File: config.mk
export PLATFORM = ihp-sg13g2
export DESIGN_NAME = dcache_2way
export DESIGN_NICKNAME = d
export VERILOG_FILES = /design/src/rtl/dcache_2way.sv
export SDC_FILE = /design/constraint.sdc
export NUM_CORES = 1
export LEC_CHECK = 0
export BUFFER_PORTS_ARGS = -buffer_cell sg13g2_buf_2
export CAP_MARGIN = 10
export CORE_ASPECT_RATIO = 0.7
export CORE_UTILIZATION = 40
export DETAILED_ROUTE_END_ITERATION = 8
export PLACE_DENSITY = 0.58
export SLEW_MARGIN = 20
export SYNTH_ARGS = -nofsm -noshare
export SYNTH_HDL_FRONTEND = slang
export SYNTH_SLANG_ARGS = --single-unit
export TNS_END_PERCENT = 1
File: constraint.sdc
create_clock -name CLK -period 1.7 [get_ports CLK]
set_input_delay 0.085 -clock CLK [delete_from_list [all_inputs] [get_ports CLK]]
set_output_delay 0.085 -clock CLK [all_outputs]
set_load 0.01 [all_outputs]
File: src/rtl/dcache_2way.sv
// rtl/dcache_2way.sv - two-way set-associative write-back/write-allocate data cache; optional DCACHE_STATS_EN hit/miss counters
module dcache_2way #(
  parameter int ADDR_W      = 8,
  parameter int DATA_W      = 8,
  parameter int SETS        = 8,
  parameter int BLOCK_WORDS = 4
) (
  input  logic                            CLK,
  input  logic                            RESET,
  input  logic                            READ,
  input  logic                            WRITE,
  input  logic [ADDR_W-1:0]               ADDRESS,
  input  logic [DATA_W-1:0]               WRITEDATA,
  output logic [DATA_W-1:0]               READDATA,
  output logic                            BUSYWAIT,
  output logic                            Mem_READ,
  output logic                            Mem_WRITE,
  output logic [ADDR_W-$clog2(BLOCK_WORDS)-1:0] Mem_ADDRESS,
  output logic [DATA_W*BLOCK_WORDS-1:0]   Mem_WRITEDATA,
  input  logic [DATA_W*BLOCK_WORDS-1:0]   Mem_READDATA,
  input  logic                            Mem_BUSYWAIT
`ifdef DCACHE_STATS_EN
  ,
  output logic [15:0]                     HIT_COUNT,
  output logic [15:0]                     MISS_COUNT
`endif
);

  localparam int OFF_W = $clog2(BLOCK_WORDS);
  localparam int IDX_W = $clog2(SETS);
  localparam int TAG_W = ADDR_W - IDX_W - OFF_W;
  localparam int BLK_W = DATA_W * BLOCK_WORDS;

  localparam logic [1:0] S_IDLE  = 2'd0;
  localparam logic [1:0] S_WB    = 2'd1;
  localparam logic [1:0] S_FETCH = 2'd2;
  localparam logic [1:0] S_FILL  = 2'd3;

  logic [1:0]       state_q, state_d;
  logic [SETS-1:0]  valid_q [2];
  logic [SETS-1:0]  dirty_q [2];
  logic [SETS-1:0]  lru_q;
  logic [TAG_W-1:0] tag_q   [2][SETS];
  logic [BLK_W-1:0] data_q  [2][SETS];
  logic             victim_q;
  logic [BLK_W-1:0] fill_buf_q;

  logic [TAG_W-1:0] req_tag;
  logic [IDX_W-1:0] req_idx;
  logic [OFF_W-1:0] req_off;
  logic             req, do_read, do_write;
  logic [1:0]       hit_w;
  logic             hit, hit_way, idle_hit, victim_sel;

  // Address decode, parallel tag compare of both ways and victim choice
  always_comb begin
    req_tag    = ADDRESS[ADDR_W-1 -: TAG_W];
    req_idx    = ADDRESS[OFF_W +: IDX_W];
    req_off    = ADDRESS[OFF_W-1:0];
    req        = READ | WRITE;
    do_write   = WRITE;
    do_read    = READ & ~WRITE;
    hit_w[0]   = valid_q[0][req_idx] && (tag_q[0][req_idx] == req_tag);
    hit_w[1]   = valid_q[1][req_idx] && (tag_q[1][req_idx] == req_tag);
    hit        = |hit_w;
    hit_way    = hit_w[1];
    idle_hit   = (state_q == S_IDLE) && hit;
    victim_sel = !valid_q[0][req_idx] ? 1'b0 :
                 !valid_q[1][req_idx] ? 1'b1 : lru_q[req_idx];
  end

  // CPU-side outputs: stall and combinational read data
  always_comb begin
    BUSYWAIT = req && !idle_hit && !RESET;
    READDATA = '0;
    if (do_read && idle_hit)
      READDATA = data_q[hit_way][req_idx][req_off*DATA_W +: DATA_W];
  end

  // Memory-side request outputs, driven only in WRITEBACK and FETCH
  always_comb begin
    Mem_READ      = 1'b0;
    Mem_WRITE     = 1'b0;
    Mem_ADDRESS   = '0;
    Mem_WRITEDATA = '0;
    case (state_q)
      S_WB: begin
        Mem_WRITE     = 1'b1;
        Mem_ADDRESS   = {tag_q[victim_q][req_idx], req_idx};
        Mem_WRITEDATA = data_q[victim_q][req_idx];
      end
      S_FETCH: begin
        Mem_READ    = 1'b1;
        Mem_ADDRESS = {req_tag, req_idx};
      end
      default: ;
    endcase
  end

  // Next-state: misses go through optional write-back, then fetch and fill
  always_comb begin
    state_d = state_q;
    case (state_q)
      S_IDLE:
        if (req && !hit)
          state_d = (valid_q[victim_sel][req_idx] && dirty_q[victim_sel][req_idx]) ? S_WB : S_FETCH;
      S_WB:    if (!Mem_BUSYWAIT) state_d = S_FETCH;
      S_FETCH: if (!Mem_BUSYWAIT) state_d = S_FILL;
      default: state_d = S_IDLE;
    endcase
  end

  // State, tag/valid/dirty/LRU bookkeeping and block storage updates
  always_ff @(posedge CLK) begin
    if (RESET) begin
      state_q    <= S_IDLE;
      valid_q[0] <= '0;
      valid_q[1] <= '0;
      dirty_q[0] <= '0;
      dirty_q[1] <= '0;
      lru_q      <= '0;
      victim_q   <= 1'b0;
      fill_buf_q <= '0;
    end else begin
      state_q <= state_d;
      case (state_q)
        S_IDLE:
          if (req) begin
            if (hit) begin
              lru_q[req_idx] <= ~hit_way;
              if (do_write) begin
                data_q[hit_way][req_idx][req_off*DATA_W +: DATA_W] <= WRITEDATA;
                dirty_q[hit_way][req_idx] <= 1'b1;
              end
            end else begin
              victim_q <= victim_sel;
            end
          end
        S_FETCH:
          if (!Mem_BUSYWAIT) fill_buf_q <= Mem_READDATA;
        S_FILL: begin
          data_q[victim_q][req_idx]  <= fill_buf_q;
          tag_q[victim_q][req_idx]   <= req_tag;
          valid_q[victim_q][req_idx] <= 1'b1;
          dirty_q[victim_q][req_idx] <= 1'b0;
          lru_q[req_idx]             <= ~victim_q;
        end
        default: ;
      endcase
    end
  end

`ifdef DCACHE_STATS_EN
  logic [15:0] hit_cnt_q, miss_cnt_q;

  // Saturating counters: each cycle a request is served as a hit, and each miss launch
  always_ff @(posedge CLK) begin
    if (RESET) begin
      hit_cnt_q  <= '0;
      miss_cnt_q <= '0;
    end else begin
      if (req && idle_hit && hit_cnt_q != 16'hFFFF)
        hit_cnt_q <= hit_cnt_q + 16'd1;
      if (state_q == S_IDLE && state_d != S_IDLE && miss_cnt_q != 16'hFFFF)
        miss_cnt_q <= miss_cnt_q + 16'd1;
    end
  end

  assign HIT_COUNT  = hit_cnt_q;
  assign MISS_COUNT = miss_cnt_q;
`endif

endmodule

* Word level (Yosys, flattened, before mapping)
Memories as Yosys holds them, arrays and structs flattened. A register that Yosys moved wholly into a read port is not among the register bits.
Index checks and enable logic that the tools add are counted.
** Word-level totals
- RAM bits :: 592
- Memories :: 4
- Bits in registers :: 43
- Logic and storage cells :: 138
- Output and inout bits :: 49
** Operators by class
- Equality and inequality tests :: 10
- Bitwise operators :: 8
- Mux-type cells :: 80
- Magnitude comparators :: 4
- Shifts and indexed selects :: 3
- Reduce and logical (&&, ||, !) cells :: 24
- Add/sub/neg operators :: 1
** Memory list
- data_q :: depth 2, bits a word 256, read ports 2, clocked after Yosys merged registers in 1, write ports 1, line 44 : logic [BLK_W-1:0] data_q [2][SETS];
- tag_q :: depth 2, bits a word 24, read ports 3, clocked after Yosys merged registers in 1, write ports 1, line 43 : logic [TAG_W-1:0] tag_q [2][SETS];
- dirty_q :: depth 2, bits a word 8, read ports 1, clocked after Yosys merged registers in 0, write ports 2, line 41 : logic [SETS-1:0] dirty_q [2];
- valid_q :: depth 2, bits a word 8, read ports 3, clocked after Yosys merged registers in 0, write ports 2, line 40 : logic [SETS-1:0] valid_q [2];
** Operator list (count)
- 256-bit 2-to-1 mux :: 4
- 256-bit OR reduction :: 1
- 32-bit 2-to-1 mux :: 7
- 32-bit binary-select mux with 3-bit select :: 2
- 32-bit demux with 3-bit select :: 2
- 8-bit 2-to-1 mux :: 11
- 5-bit negator with 34-bit output :: 1
- 8-bit by 34-bit variable shift with 32-bit output, first input constant :: 1
- 8-bit by 34-bit indexed part select with 32-bit output :: 1
- 32-bit by 6-bit indexed part select with 8-bit output :: 1
- 3-bit binary-select mux with 3-bit select :: 3
- 1-bit 2-to-1 mux :: 27
- 24-bit 2-to-1 mux :: 1
- 8-bit OR reduction :: 3
- 3-bit 2-to-1 mux :: 7
- 8-bit bitwise mux :: 2
- 8-bit one-hot mux with 2 select lines :: 1
- 1-bit binary-select mux with 3-bit select :: 5
- 6-bit one-hot mux with 2 select lines :: 1
- 1-bit logical AND :: 10
- 3-bit demux with 3-bit select :: 1
- 3-bit AND reduction :: 3
- 2-bit 2-to-1 mux :: 4
- 2-bit inequality test, second input constant :: 4
- other kinds (19) :: 27

* Logic depth before layout (Yosys ltp)
Gate-level depths: netlist (run 1).
- Depth after elaboration :: 15
- Depth in mapped cells :: 15
- Gate-level depth less buffers :: 8

* Least setup slack after synthesis (run 1)
OpenSTA, ideal clock, no wires.
- Kind :: input to register
- Start :: in ADDRESS[2]
- End :: mem data_q[0][160] in the netlist's numbering
- Setup time :: 0.122 ns
- Stages :: 13
- Data required time :: 1.578 ns
- Path buffers :: 5
- Arrival time :: 1.614 ns
- Setup slack :: -0.036 ns
- Cell sequence :: buf_16 mux2_1 mux2_1 a221oi_1 nand2b_2 a221oi_1 buf_4 a21o_2 buf_8 buf_16 and3_2 buf_8 mux2_1
** On the way
- Word-level cells in the longest chain between the ends :: 13
- Elaborated cells on any way between the ends :: 33
- Classes of those cells :: order compare (2); eq/ne (2); mux (23); bitwise (1); reduce/logical (5)
** Ends and longest elaborated chain
- start: declaration :: line 12 : input logic [ADDR_W-1:0] ADDRESS,
- 3-bit NOT with 4-bit output (not written as such)
- 3-bit binary-select mux with 3-bit select, on equally long branches :: line 63, 64
- 3-bit 2-to-1 mux, on equally long branches (2 in series) :: line 63, 64
- 3-bit equality test, on equally long branches :: line 63, 64
- 1-bit logical AND, on equally long branches :: line 63, 64
- 2-bit OR reduction :: line 65 : hit = |hit_w;
- 1-bit 2-to-1 mux :: line 129 : if (hit) begin
- 1-bit 2-to-1 mux :: line 128 : if (req) begin
- 1-bit 2-to-1 mux :: line 126 : case (state_q)
- 1-bit 2-to-1 mux :: line 115 : if (RESET) begin
- 256-bit 2-to-1 mux (not written as such) :: line 132 : data_q[hit_way][req_idx][req_off*DATA_W +: DATA_W] <= WRITEDATA;
- 256-bit 2-to-1 mux (no source line)
- end: declaration :: line 44
Several ways; a longest one is shown, not always the timed one. The select of a mux whose other input is x is not followed.

==> results of run 1 <==
## registers in the layout, indices dropped and copies added (netlist names), named ones only
| name | count |
|---|---|
| valid_q | 16 |
| lru_q | 8 |
| fill_buf_q | 32 |
| dirty_q | 16 |
| data_q | 512 |
| victim_q | 1 |
| tag_q | 48 |
| state_q | 2 |
## final timing paths
kind         slack [ps]  depth (start not counted)                         from                           to
min reg2reg         300                          2  dirty_q[1][6]$_SDFFCE_PN0P_  dirty_q[1][6]$_SDFFCE_PN0P_
max reg2reg        -320                         11        tag_q[0][1]$_DFFE_PP_     data_q[0][154]$_DFFE_PP_
min                 130                          3                   ADDRESS[5]        tag_q[1][0]$_DFFE_PP_
max                -470                         12       tag_q[1][19]$_DFFE_PP_                  READDATA[6]
## cell type report
cell class / instances / area share, %
timing repair buffer: 791 / 13.6
multi-input combinational: 1614 / 31.0
clock inverter: 1 / 0.0150
clock buffer: 97 / 6.05
tie: 636 / 6.34
inverter: 16 / 0.132
sequential: 636 / 42.8
## placed cells by master (no fill, tap or decap), types with 85 or more instances in the layout
cell and count:
a22oi_1 165, buf_1 308, buf_16 104, buf_2 220
buf_8 174, dfrbpq_1 630, mux2_1 675, nand2_1 187
nor2_1 85, tiehi 636
## tightest hold or removal path: cells and delay by family
| kind | cells | cell delay [ps] |
|---|---|---|
| buf+inv | 2 | 200 |
| mux | 1 | 140 |
## power by group
group	switching (mW)	internal (mW)	total (mW)
clock network	4.47	8.29	12.8
logic	1.92	1.58	3.50
registers	0.284	21.4	21.6
## repair_timing
action	4_1_cts	5_1_grt
setup endpoints to repair	573	585
hold endpoints to repair	36	0
pin swaps	17	33
hold buffers	34	0
resized for setup	69	73
setup buffers	31	5
## logic make-up (layout without fill, tap and decap cells)
group | Yosys count | in the layout | synth area share [%]
compound gates | 414 | 414 | 7.92
xor+xnor | 2 | 2 | 0.0506
buf+inv | 323 | 905 | 6.67
flops | 636 | 636 | 54.3
mux | 712 | 712 | 23.6
other cells | 1 | 636 | 0.0127
simple gates | 486 | 486 | 7.39
## metal layers
layer,vias to the layer above,global-route usage (%),share of wire (%)
Metal2,11000,23.1,47
Metal5,-,0,0
Metal3,490,20.0,51
Metal4,0,0.197,2.4
Metal1,11600,-,-
## through the flow
stage / TNS, ps / hold slack (ps) / power (mW)
after floorplan: -188 / 188 / 23.6
after global placement: -264110 / 261 / 25.0
after detailed placement: -289170 / 263 / 25.1
after CTS: -130350 / 64.6 / 37.9
after global routing: -182480 / 66.1 / 38.9
final: -129160 / 131 / 37.9
==> flow_summary.ini, run 1 <==
[sta]
min_period_ps = 2170
worst_pin_slew_ps = 595
skew_ps = 8.01
rsz0062_at_grt = yes
drv_fanout = 1
period_share_pct = 128
hold_viol_final = 0
setup_violations = 558
fmax_mhz = 460
slew_violations = 0
setup_ws_ps = -473
slew_headroom_pct = 76.3

[place]
hpwlAfterDp_mm = 111
placed_cells = 3632
place_ws_ps = -662
dpl_cell_area_sq_um = 66900
port_buffers = 101
gp_congestion = 0.518

[layout]
syn_to_final_growth_pct = 26.8
nets = 3845
final_area_sq_um = 72800
drive_gt1_share_pct = 17.5
utilization_pct = 51.3
antennaDiodeCount = 0
instances_no_fill = 3791
fillerInstances = 7573
regArea_sq_um = 31200
multi_input_area_sq_um = 22600

[clock_network]
cts_made_buffers = 97
clkSinkCount = 636
cts_tree = done
clk_pin_slew_worst_paths_ps = 20
clk_latency_ps = 350
cts.path.max_buffers = 3
clock-root-buffer = buf_16
ctsHtreeMaxLevel = 4

[die]
rows = 83
dieHeight_microns = 352
start_util_pct = 40.4
ioPinCount = 102
core_area_sq_um = 142000
die_area_sq_um = 172000
taps = 0
die_w_microns = 488

[yosys]
netlist_area_sq_um = 57400
ys.flop_type = dfrbpq_1
synth_most_common_cell = mux2_1
yosys_warnings = 1
ys_seq_area_share_pct = 54.3
synth.avg_cell_area_sq_um = 22.3
synth_area_leader_cell = dfrbpq_1
ys_ff_latch = 636
synth.distinct_cells = 39
synthTopCellsByArea = dfrbpq_1 54%, mux2_1 22%, a22oi_1 3.1%
synth_top_area_share_pct = 54.3
synthTopCellsByCount = 680 x mux2_1, 636 x dfrbpq_1, 190 x nand2_1
netlist_instances = 2574

[detailed_routing]
wirelength_metal2_mm = 66.9
drt-vias-per-instance = 6.07
drt_first_iter_violations = 1295
wl_metal4_mm = 3.45
wirelength_mm = 144
wl_per_cell_microns = 37.9
drc = 0
drt_first_pass_iters = 5
routed-via-count = 23000
antenna_left = 0
route.metal3.wl_mm = 73.3

[critical_path]
worstPathMaxFanout = 6
crit_buf_inv = 4
crit_type = reg2out
path_cells = mux2_1, mux4_1, a221oi_1, buf_1, xor2_1, buf_2, nand2_2, buf_8, mux4_1, mux2_1, nor2b_2, buf_2
setup.worst_path.end_class = output pin
max_stage_delay_ps = 260
crit_slowest_cell = mux4_1
cp-start-kind = flip-flop
critPathTopFamily = multiplexers
critPathArrivalTime_ps = 2090
worst_ep_required_time_ps = 1620

[outcome]
status = finished with violations
violations = max-fanout violations, negative setup slack

[global_route]
grt_overflow = 0
antenna_found_initial = 0
grt_max_degree = 17
grt_pass1_vias = 24900
grt_usage_pct = 10.8
grt_pass1_wl_mm = 206

[pwr]
power_density_nw_per_um2 = 521
ir_drop_mv = 30.1
power.static_leakage_nw = 4870

[min_path]
hold_path.class = in2reg

[flow_run]
cap_violations = 0
(Power assumes the default switching activity.)
==> run 2, diff against run 1 <==
- CORE_UTILIZATION: 40 -> 35
- PLACE_DENSITY: 0.58 -> 0.5
- clock period: 1.7 -> 2.47 ns (I/O delays scaled with it)
==> run 2 against run 1 <==
Against the previous run: global-route usage shrank 0.93 points; register-to-register slack gained 640 ps; worst hold slack got worse by 9.9 ps; critical endpoint is now READDATA[4]; sequential share of layout area is 2.4 points higher; via count down 3.7%; the run ends with max-fanout violations unresolved; design area decreased by 5.3%; critical path type unchanged.
==> flow_summary.ini, run 2 (synthesis results as in run 1) <==
[outcome]
status = finished with violations
violations = max-fanout violations

[critical_path]
worstPathMaxFanout = 8
crit_slowest_cell = a221oi_1
path_cells = mux2_1, mux2_1, a221oi_1, nand2b_2, a221oi_1, buf_1, nor2_1, nor2_1, buf_4, nor2b_1, buf_2
crit_type = reg2out
r2r_slack_ps = 320
max_stage_delay_ps = 280
reg2reg_from = tag_q[0][22]$_DFFE_PP_
worst_ep_required_time_ps = 2350
cp-start-kind = flip-flop
critPathArrivalTime_ps = 2210
setup.worst_path.end_class = output pin
rr_endpoint = data_q[0][130]$_DFFE_PP_
r2r_cells = 11

[pwr]
power_density_nw_per_um2 = 376
power_frac_comb_pct = 8.1
sw_frac_of_total_pct = 17.9
power.static_leakage_nw = 6300
internal_power_mw = 21.2
switching_power_mw = 4.63
power_mw = 25.9
ir_drop_mv = 8.19
clockPowerShare_pct = 34.3
p_seq_share_pct = 57.6

[layout]
final_common_cell = mux2_1
largestRegisters = data_q x512, tag_q x48, fill_buf_q x32
drive_gt1_share_pct = 12.1
instances_no_fill = 3578
antennaDiodeCount = 0
final_area_sq_um = 68900
largest_reg_flops = 512
largest-register = data_q
fillerInstances = 9507
nets = 3632
utilization_pct = 42.4
syn_to_final_growth_pct = 20.0
final_cell_mix = 680 x mux2_1, 636 x tiehi, 635 x dfrbpq_1

[min_path]
worstHoldPathCells = 2
min_from = RESET
hold_path.class = in2reg

[global_route]
grt.metal4_usage_pct = 0.345
antenna_found_initial = 0
grtUsagemetal2_pct = 21.1
grt_max_degree = 17
grt_pass1_wl_mm = 209
busiest_layer = Metal2
grt_usage_pct = 9.85
grtUsagemetal3_pct = 18.2
grt_overflow = 0
grt_pass1_vias = 23900

[die]
die_area_sq_um = 194000
rows = 89
taps = 0
die_w_microns = 519
ioPinCount = 102
start_util_pct = 35.3
dieHeight_microns = 374
core_area_sq_um = 163000

[sta]
setup_violations = 0
hold_viol_final = 0
slew_violations = 0
fmax_mhz = 428
period_share_pct = 94.7
skew_ps = 6.80
worst_pin_slew_ps = 685
drv_fanout = 1
min_period_ps = 2340
setup_ws_ps = 132
rsz0062_at_grt = yes
slew_headroom_pct = 72.7

[detailed_routing]
routed-via-count = 22200
antenna_left = 0
wl_per_cell_microns = 41.6
drt_first_iter_violations = 1083
drt-vias-per-instance = 6.20
drt_first_pass_iters = 5
drc = 0
wirelength_mm = 149

[place]
placed_cells = 3438
hpwlAfterDp_mm = 116
port_buffers = 101
place_ws_ps = -92.6
dpl_cell_area_sq_um = 63800
gp_congestion = 0.520

[clock_network]
clk_pin_slew_worst_paths_ps = 30
cts_made_buffers = 97
clkSinkCount = 636
clk_latency_ps = 350
cts_tree = done
cts.path.max_buffers = 3
clock-root-buffer = buf_16
ctsHtreeMaxLevel = 4

[flow_run]
cap_violations = 0
-- run 2: cell count changes in the layout (fill, tap and decap cells not counted), sizes merged --
cell	change
buf	-214
dlygate4sd3	+1
-- run 2: how the worst max path moves through the flow --
stage                                 from                       end  slack (ps)  cells past startpoint
floorplan                       ADDRESS[2]  data_q[0][160]$_DFFE_PP_         700                     13
global placement                ADDRESS[4]               READDATA[5]         -90                     14
detailed placement              ADDRESS[4]               READDATA[5]         -90                     14
CTS                 tag_q[1][20]$_DFFE_PP_               READDATA[6]         -20                     12
global route        tag_q[1][19]$_DFFE_PP_               READDATA[7]         -30                     12
finish              tag_q[0][22]$_DFFE_PP_               READDATA[4]         130                     11
-- run 2: power by group through the flow --
stage                     clock network, mW  registers (mW)  logic [mW]
after floorplan                           0            14.9        1.36
after global placement                    0            15.0        2.00
after detailed placement                  0            15.0        2.03
after CTS                              8.95            14.9        2.07
after global routing                   9.32            14.9        2.29
final                                  8.88            14.9        2.09
-- run 2: repair_timing --
action | CTS | global route
hold endpoints to repair | 38 | 0
setup buffers | 0 | 7
gates resized for setup | 2 | 10
pin swaps | 0 | 6
hold buffers | 35 | 0
endpoints found under the setup margin | 4 | 7
-- run 2: through the flow --
step,hold slack [ps],setup TNS [ps]
after floorplan,227,0
after global placement,285,-400
after detailed placement,289,-180
after CTS,42.3,-19.5
after global routing,57.6,-38.9
final,121,0
-- run 2: cell type report --
class | count | area (sq um) | area share, %
Clock buffer | 97 | 4400 | 6.39
Sequential cell | 636 | 31200 | 45.2
Tie cell | 636 | 4620 | 6.70
Multi-Input combinational cell | 1614 | 22400 | 32.5
Inverter | 16 | 96.2 | 0.140
Clock inverter | 1 | 10.9 | 0.0158
Timing Repair Buffer | 578 | 6190 | 8.99
-- run 2: critical path: cells and delay by family, from the launching register on --
kind	cells	cell delay [ps]
compound gates	2	530
buf+inv	3	460
simple gates	4	420
mux	2	250
flops	1	200
-- run 2: metal layers --
layer | wire [microns] | up-vias
Metal4 | 4560 | 12
Metal1 | - | 11100
Metal3 | 75700 | 467
Metal5 | 80 | -
Metal2 | 68400 | 10600
==> run 3, diff against run 2 <==
--- a/config.mk
+++ b/config.mk
@@ -12,3 +12,3 @@
 export DETAILED_ROUTE_END_ITERATION = 8
-export PLACE_DENSITY = 0.5
+export PLACE_DENSITY = 0.55
 export SLEW_MARGIN = 20
==> constraint.sdc (replaced) <==
create_clock -name CLK -period 2.47 [get_ports CLK]
set_input_delay 0.494 -clock CLK [delete_from_list [all_inputs] [get_ports CLK]]
set_output_delay 0.494 -clock CLK [all_outputs]
set_load 0.01 [all_outputs]
==> run 3 against run 2 <==
Against the previous run: the run ends with max-fanout violations, negative setup slack unresolved; via count up 1.1%; setup slack worse by 370 ps; sequential share of layout area down 1.8 points; critical path type is now in2out; critical endpoint is now READDATA[7]; largest cell class unchanged.
==> flow_summary.ini, run 3 (synthesis results as in run 1) <==
[sta]
min_period_ps = 2700
fmax_mhz = 370
setup_violations = 19
drv_fanout = 1
skew_ps = 14.9
rsz0062_at_grt = yes
slew_headroom_pct = 80.2
slew_violations = 0
setup_ws_ps = -234
hold_viol_final = 0
worst_pin_slew_ps = 497
period_share_pct = 109

[global_route]
grt_pass1_wl_mm = 204
grt_usage_pct = 9.60
antenna_found_initial = 0
grt_overflow = 0
grt_max_degree = 17
grt_pass1_vias = 24000

[clock_network]
cts_made_buffers = 97
cts.path.max_buffers = 3
hold_buffers = 0
clk_pin_slew_worst_paths_ps = 20
ctsHtreeMaxLevel = 4
clock-root-buffer = buf_16
clk_latency_ps = 360
cts_tree = done
clkSinkCount = 636

[layout]
final_area_sq_um = 71700
largest_reg_flops = 512
drive_gt1_share_pct = 16.4
largest-register = data_q
syn_to_final_growth_pct = 24.9
final_cell_mix = 677 x mux2_1, 636 x tiehi, 635 x dfrbpq_1
antennaDiodeCount = 0
instances_no_fill = 3719
nets = 3773
largestRegisters = data_q x512, tag_q x48, fill_buf_q x32
final_common_cell = mux2_1

[detailed_routing]
drc = 0
drt-vias-per-instance = 6.03
routed-via-count = 22400
wirelength_mm = 145
wl_per_cell_microns = 39.0
drt_first_pass_iters = 5
drt_first_iter_violations = 1126
antenna_left = 0

[pwr]
power_frac_comb_pct = 8.7
power.static_leakage_nw = 6200
power_density_nw_per_um2 = 364
sw_frac_of_total_pct = 17.9
clockPowerShare_pct = 34.1
internal_power_mw = 21.4
ir_drop_mv = 18.1
switching_power_mw = 4.66
p_seq_share_pct = 57.1

[critical_path]
r2r_cells = 15
crit_type = in2out
cp-start-kind = input port
r2r_slack_ps = 320
worstPathMaxFanout = 8
setup.worst_path.end_class = output pin
critPathArrivalTime_ps = 2210
worst_ep_required_time_ps = 1980

[min_path]
hold_path.class = reg2reg
worstHoldPathCells = 2

[outcome]
status = finished with violations
violations = max-fanout violations, negative setup slack

[die]
die_w_microns = 519
taps = 0
ioPinCount = 102
die_area_sq_um = 194000
start_util_pct = 35.3
core_area_sq_um = 163000
dieHeight_microns = 374
rows = 89

[place]
placed_cells = 3593
dpl_cell_area_sq_um = 66500
gp_congestion = 0.507
port_buffers = 101
hpwlAfterDp_mm = 112

[flow_run]
cap_violations = 0
==> run 3: changes by cell type in the layout (fill, tap and decap cells not counted), sizes merged <==
| cell | previous run | this run |
|---|---|---|
| buf | 640 | 816 |
| dlygate4sd3 | 35 | 0 |
==> run 3: worst max-delay path: stages <==
cell and delay [ps]:
buf_16 60, buf_16 70, buf_8 70, and2_1 70
mux4_1 180, a221oi_1 90, buf_2 110, buf_1 80
xor2_1 150, nand2_2 90, buf_8 120, buf_8 80
mux4_1 160, mux2_1 120, nor2b_1 60, buf_2 110
buf_8 80
==> run 3: worst paths after layout <==
kind,startpoint,to
min,dirty_q[1][3]$_SDFFCE_PN0P_,dirty_q[1][3]$_SDFFCE_PN0P_
max reg2reg,tag_q[1][19]$_DFFE_PP_,data_q[0][12]$_DFFE_PP_
max,ADDRESS[4],READDATA[7]
min reg2reg,dirty_q[1][3]$_SDFFCE_PN0P_,dirty_q[1][3]$_SDFFCE_PN0P_
==> run 3: cell type report <==
type / instances / area (sq um)
clock buffers: 97 / 4400
clock inverters: 1 / 10.9
fillers: 9325 / 90900
inverters: 16 / 96.2
multi-input cells: 1614 / 22500
flip-flops and latches: 636 / 31200
tie cells: 636 / 4620
repair buffers: 719 / 8900
==> run 3: repair_timing <==
action	in CTS	in global routing
pin swaps	25	3
setup buffers	26	4
endpoints found under the hold margin	0	0
setup endpoints to repair	41	38
resized for setup	78	9
==> run 3: layer usage <==
metal | track usage, % | vias up | wire (microns)
Metal1 | - | 11400 | -
Metal2 | 19.8 | 10500 | 63900
Metal4 | 0.234 | 4 | 4430
Metal3 | 18.4 | 441 | 76600
Metal5 | 0 | - | 53
==> run 3: per-stage QoR <==
stage          setup WS, ps  util [%]  TNS (ps)  power, mW  hold WS [ps]
2_1_floorplan          76.0         -         0       16.3           272
3_3_place_gp           -408      40.9    -54500       17.2           283
3_5_place_dp           -505      40.9    -59320       17.2           288
4_1_cts                -191      44.0     -2160       26.1           208
5_1_grt                -313      44.1     -5050       26.7           217
6_report               -234      44.1     -2130       26.1           293
==> run 3: power by group through the flow <==
stage	Combinational, mW	Sequential (mW)	Clock, mW
detailed placement	2.21	15.0	0
finish	2.28	14.9	8.90
floorplan	1.36	14.9	0
global placement	2.21	15.0	0
CTS	2.26	14.9	8.96
global route	2.48	14.9	9.34
